`src/rtl/alu_arbiter.sv`:
```
// alu_arbiter: two-requester front end for a single shared ALU.
// One operation in flight at a time: IDLE (grant) -> EXEC (capture) -> RESP (handshake).
// Build option: define ALU_ARB_RR_EN for round-robin arbitration;
// otherwise fixed priority (requester 0 always wins).
module alu_arbiter #(
  parameter int unsigned WIDTH   = 32,
  parameter int unsigned NUM_OPS = 5
) (
  input  logic             clk,
  input  logic             rst_n,
  input  logic             req0_valid,
  output logic             req0_ready,
  input  logic [2:0]       req0_op,
  input  logic [WIDTH-1:0] req0_a,
  input  logic [WIDTH-1:0] req0_b,
  input  logic             req1_valid,
  output logic             req1_ready,
  input  logic [2:0]       req1_op,
  input  logic [WIDTH-1:0] req1_a,
  input  logic [WIDTH-1:0] req1_b,
  output logic [WIDTH-1:0] srcA,
  output logic [WIDTH-1:0] srcB,
  output logic [2:0]       ALUControl,
  input  logic [WIDTH-1:0] ALUResult,
  input  logic             zero,
  output logic             rsp_valid,
  input  logic             rsp_ready,
  output logic             rsp_id,
  output logic [WIDTH-1:0] rsp_result,
  output logic             rsp_zero
);

  // Codes at or above NUM_OPS are forwarded untouched; the 3-bit field bounds the range.
  if (NUM_OPS < 1 || NUM_OPS > 8) begin : g_num_ops_range
    $error("alu_arbiter: NUM_OPS must lie in 1..8");
  end

  typedef enum logic [1:0] {
    IDLE = 2'd0,
    EXEC = 2'd1,
    RESP = 2'd2
  } state_t;

  state_t           state_q;
  state_t           state_d;
  logic             grant;
  logic             grant_id;
  logic [2:0]       op_q;
  logic [WIDTH-1:0] a_q;
  logic [WIDTH-1:0] b_q;
  logic             id_q;
  logic [WIDTH-1:0] result_q;
  logic             zero_q;

`ifdef ALU_ARB_RR_EN
  logic prio_q;

  // Arbitration: on contention the preferred requester wins; otherwise whoever is valid.
  always_comb begin
    grant_id = 1'b0;
    if (req0_valid && req1_valid) begin
      grant_id = prio_q;
    end else begin
      grant_id = req1_valid;
    end
  end

  // Preference pointer moves to the requester that lost (or was idle) at each grant.
  always_ff @(posedge clk) begin
    if (!rst_n) begin
      prio_q <= 1'b0;
    end else if (grant) begin
      prio_q <= ~grant_id;
    end
  end
`else
  // Arbitration: requester 0 wins whenever it is valid.
  always_comb begin
    grant_id = 1'b0;
    grant_id = ~req0_valid;
  end
`endif

  // Next-state and handshake decode; ready only in IDLE and never while in reset.
  always_comb begin
    state_d    = state_q;
    grant      = 1'b0;
    req0_ready = 1'b0;
    req1_ready = 1'b0;
    case (state_q)
      IDLE: begin
        if (rst_n && (req0_valid || req1_valid)) begin
          grant      = 1'b1;
          req0_ready = ~grant_id;
          req1_ready = grant_id;
          state_d    = EXEC;
        end
      end
      EXEC: state_d = RESP;
      RESP: begin
        if (rsp_ready) begin
          state_d = IDLE;
        end
      end
      default: state_d = IDLE;
    endcase
  end

  // State, latched request and captured ALU response.
  always_ff @(posedge clk) begin
    if (!rst_n) begin
      state_q  <= IDLE;
      op_q     <= '0;
      a_q      <= '0;
      b_q      <= '0;
      id_q     <= 1'b0;
      result_q <= '0;
      zero_q   <= 1'b0;
    end else begin
      state_q <= state_d;
      if (grant) begin
        op_q <= grant_id ? req1_op : req0_op;
        a_q  <= grant_id ? req1_a  : req0_a;
        b_q  <= grant_id ? req1_b  : req0_b;
        id_q <= grant_id;
      end
      if (state_q == EXEC) begin
        result_q <= ALUResult;
        zero_q   <= zero;
      end
    end
  end

  assign srcA       = a_q;
  assign srcB       = b_q;
  assign ALUControl = op_q;
  assign rsp_valid  = (state_q == RESP);
  assign rsp_id     = id_q;
  assign rsp_result = result_q;
  assign rsp_zero   = zero_q;

endmodule
```
`config.mk`:
```
export PLATFORM = asap7
export DESIGN_NAME = alu_arbiter
export DESIGN_NICKNAME = d
export VERILOG_FILES = /design/src/rtl/alu_arbiter.sv
export SDC_FILE = /design/constraint.sdc
export NUM_CORES = 1
export LEC_CHECK = 0
export BUFFER_PORTS_ARGS = -buffer_cell BUFx2_ASAP7_75t_R
export CAP_MARGIN = 15
export CELL_PAD_IN_SITES_DETAIL_PLACEMENT = 1
export CELL_PAD_IN_SITES_GLOBAL_PLACEMENT = 1
export CORE_ASPECT_RATIO = 1.75
export CORE_UTILIZATION = 32
export CORNER = TC
export DETAILED_ROUTE_END_ITERATION = 16
export GPL_ROUTABILITY_DRIVEN = 0
export PLACE_DENSITY = 0.78
export SETUP_SLACK_MARGIN = 40.0
export SYNTH_ARGS = -nofsm -noshare
export SYNTH_HDL_FRONTEND = slang
export SYNTH_SLANG_ARGS = --single-unit
```
`constraint.sdc`:
```
# times in ps, capacitances in fF
create_clock -name clk -period 200 [get_ports clk]
set_input_delay 10 -clock clk [delete_from_list [all_inputs] [get_ports clk]]
set_output_delay 10 -clock clk [all_outputs]
set_load 0.5 [all_outputs]
```
==> results.py <==
metrics = {
    "layout": {
        "num_antenna_cells": 0,
        "nets": 1340,
        "fill_cells": 1798,
        "final_area_um2": 127.6,
        "seq_area_um2": 30.03,
        "final_cells": 1321,
        "fin_util_pct": 55.80,
        "drive_gt1_share_pct": 73.83,
        "multiInputGateArea_um2": 34.61,
        "area_growth_pct": 71.75,
    },
    "power_and_ir_drop": {
        "peakVddDrop_uv": 4498,
        "p_per_area_nw_per_um2": 14000,
        "power_leakage_uw": 0.1319,
        "total_power_uw": 1787,
    },
    "floorplan": {
        "die_x_um": 13.52,
        "die_h_um": 22.16,
        "design.core.area_um2": 228.7,
        "ioPinCount": 276,
        "fp-row-count": 74,
        "dieArea_um2": 299.6,
        "initial_core_util_pct": 32.49,
    },
    "worst_setup_path": {
        "r2r_end": "srcB[15]",
        "crit_family": "flip-flops",
        "crit_type": "flip-flop to primary output",
        "cp_num_buf_inv": 2,
        "max_stage_delay_ps": 69,
        "crit_fanout": 2,
        "rr_worst_depth": 8,
        "path_cells": "NAND3x2, NOR2x2, BUFx6f, AND2x4, BUFx6f",
        "r2r_setup_slack_ps": -50,
        "cp-start-kind": "flip-flop",
        "reg2reg_from": "state_q[1]",
        "end_kind": "primary output",
        "cp_slowest_cell": "DFFHQNx1",
        "crit_cells": 5,
        "required_ps": 190,
        "crit_top_cell": "BUFx6f",
        "arrival_ps": 242,
    },
    "grt": {
        "grt_pass1_wl_mm": 4.374,
        "grt_pass1_vias": 8121,
        "grt_max_degree": 49,
        "grt_use_total_pct": 11.84,
        "grt-ovfl-total": 0,
    },
    "cts": {
        "clkLatencyLatePin_ps": 69,
        "cts.clk_slew.worst_paths_ps": 34,
        "cts_buffers": 9,
        "cts_sinks": 103,
        "cts_tree": "done",
        "cts_max_level": 3,
        "cts_root_buf": "BUFx4",
        "clockBufferDepth": 2,
    },
    "routing": {
        "m2Wirelength_um": 950,
        "drcViolationCount": 0,
        "antenna_left": 0,
        "drt-wirelength-per-cell_um": 2.397,
        "wl_m3_mm": 1.734,
        "wl_m4_um": 292,
        "drt-initial-drc-count": 94,
        "wl_mm": 3.166,
        "vias": 8279,
        "dr.pass1.iters": 4,
        "vias_per_cell": 6.267,
    },
    "place": {
        "io_buffers": 275,
        "placed_area_um2": 97.41,
        "placed_cells": 1008,
        "hpwl_mm": 1.775,
    },
    "worst_hold_path": {
        "hold_class": "input port to flip-flop",
        "hold_end": "rsp_zero",
        "hp-start": "zero",
        "holdPathStages": 4,
    },
    "timing": {
        "tightest_slew_ps": 83.18,
        "setup_viol": 105,
        "slew_viol_final": 0,
        "relSlewSlack_pct": 74.00,
        "fin_crit_sh_pct": 126.1,
        "max_freq_mhz": 3966,
        "clock_skew_ps": 4.802,
        "setup_ws_ps": -52.15,
        "hold_viol": 0,
        "period_needed_ps": 252.2,
        "fin_hold_ws_ps": 5.982,
        "rsz0062_at_grt": "yes",
    },
    "yosys": {
        "postSynthAreaPerCell_um2": 0.1222,
        "synth_area_leader_cell": "DFFHQNx1",
        "synthTopCellsByArea": "DFFHQNx1, OA211x2, AO21x2",
        "netlist_top_cells_count": "DFFHQNx1, INVx1, OA211x2, AND2x2",
        "synth_top_cell_area_share_pct": 40.42,
        "synth_seq_cells": 103,
        "syn_nets": 780,
        "synth-async-reset-ratio_pct": 0,
        "yosys_most_used_dff": "DFFHQNx1",
        "ys.warnings.count": 1,
        "synthDistinctLibCells": 17,
        "synth_area_um2": 74.31,
        "synthCells": 608,
        "ys_seq_area_share_pct": 40.42,
    },
    "run_status": {
        "outcome": "finished with violations",
        "violations": "setup timing",
    },
    "job": {
        "maxCapViolations": 0,
    },
}
stage by stage:
step	TNS [ps]	setup slack, ps
3_5_place_dp	-45.28	-3.306
6_report	-3370	-52.15
2_1_floorplan	0	0.008826
4_1_cts	-2986	-55.35
3_3_place_gp	0	0.1755
5_1_grt	-4022	-63.95
area by class of cell:
cell class | instances | area share, %
sequential | 103 | 23.53
tap | 148 | 3.381
multi-input combinational | 345 | 27.12
timing repair buffer | 605 | 40.40
clock inverter | 5 | 0.7311
inverter | 104 | 3.610
clock buffer | 11 | 1.222
where the power goes:
part / switching, uW / internal, uW / total [uW] / leakage, uW
Sequential: 20.8 / 700 / 720 / 0.0232
Clock: 233 / 169 / 402 / 0.00274
Combinational: 247 / 418 / 665 / 0.106
Total: 501 / 1290 / 1790 / 0.132
state kept, by name (all words and copies together) (netlist names):
signal / cells
rsp_result: 32
state_q: 2
rsp_zero: 1
srcB: 32
srcA: 32
ALUControl: 3
rsp_id: 1
worst reg2reg max path, stage by stage (launching register included):
cell,delay [ps]
DFFHQNx1,71
NAND3x2,19
BUFx6f,23
BUFx6f,18
BUFx12f,19
BUFx6f,21
BUFx12f,17
OA211x2,33
AO21x2,26
timing repair:
action | 4_1_cts | 5_1_grt
hold endpoints to repair | 101 | 24
setup endpoints to repair | 207 | 207
pin swaps | 34 | 24
hold buffers | 213 | 24
gates resized for setup | 166 | 21
setup buffers | 24 | 20
gates cloned | 11 | 5
how the worst max path moves through the flow:
stage / start / to
detailed placement: state_q[0] / req1_ready
floorplan: state_q[0] / srcA[8]
global route: state_q[0] / req0_ready
CTS: state_q[0] / req1_ready
global placement: state_q[0] / req1_ready
finish: state_q[0] / req1_ready
metal layers:
layer / global-route usage (%) / part of all wire, % / up-vias
M4: 4.387 / 9.2 / 171
M6: 0 / 0 / 0
M2: 20.46 / 30 / 4367
M1: - / - / 3158
M7: 0 / 0 / -
M5: 4.703 / 6.0 / 0
M3: 27.53 / 55 / 583
kinds of logic (layout without fill, tap and decap cells):
logic type / count (synthesis) / after routing / share of synthesized area [%]
AO/OA/AOI/OAI: 237 / 237 / 33.20
buffers and inverters: 160 / 725 / 13.24
flip-flops: 103 / 103 / 40.42
AND/OR/NAND/NOR: 108 / 108 / 13.14
layout by cell type (no fill, tap or decap), drive strengths merged:
| cell type | n |
|---|---|
| OA21 | 3 |
| OA211 | 100 |
| NAND3 | 1 |
| AND3 | 1 |
| AND2 | 69 |
| BUF | 616 |
| NOR2 | 4 |
| INV | 107 |
| CKINVDC | 2 |
| OR3 | 33 |
| DFFHQN | 103 |
| AO21 | 134 |
Note: power is estimated with default switching activity, not from simulation.
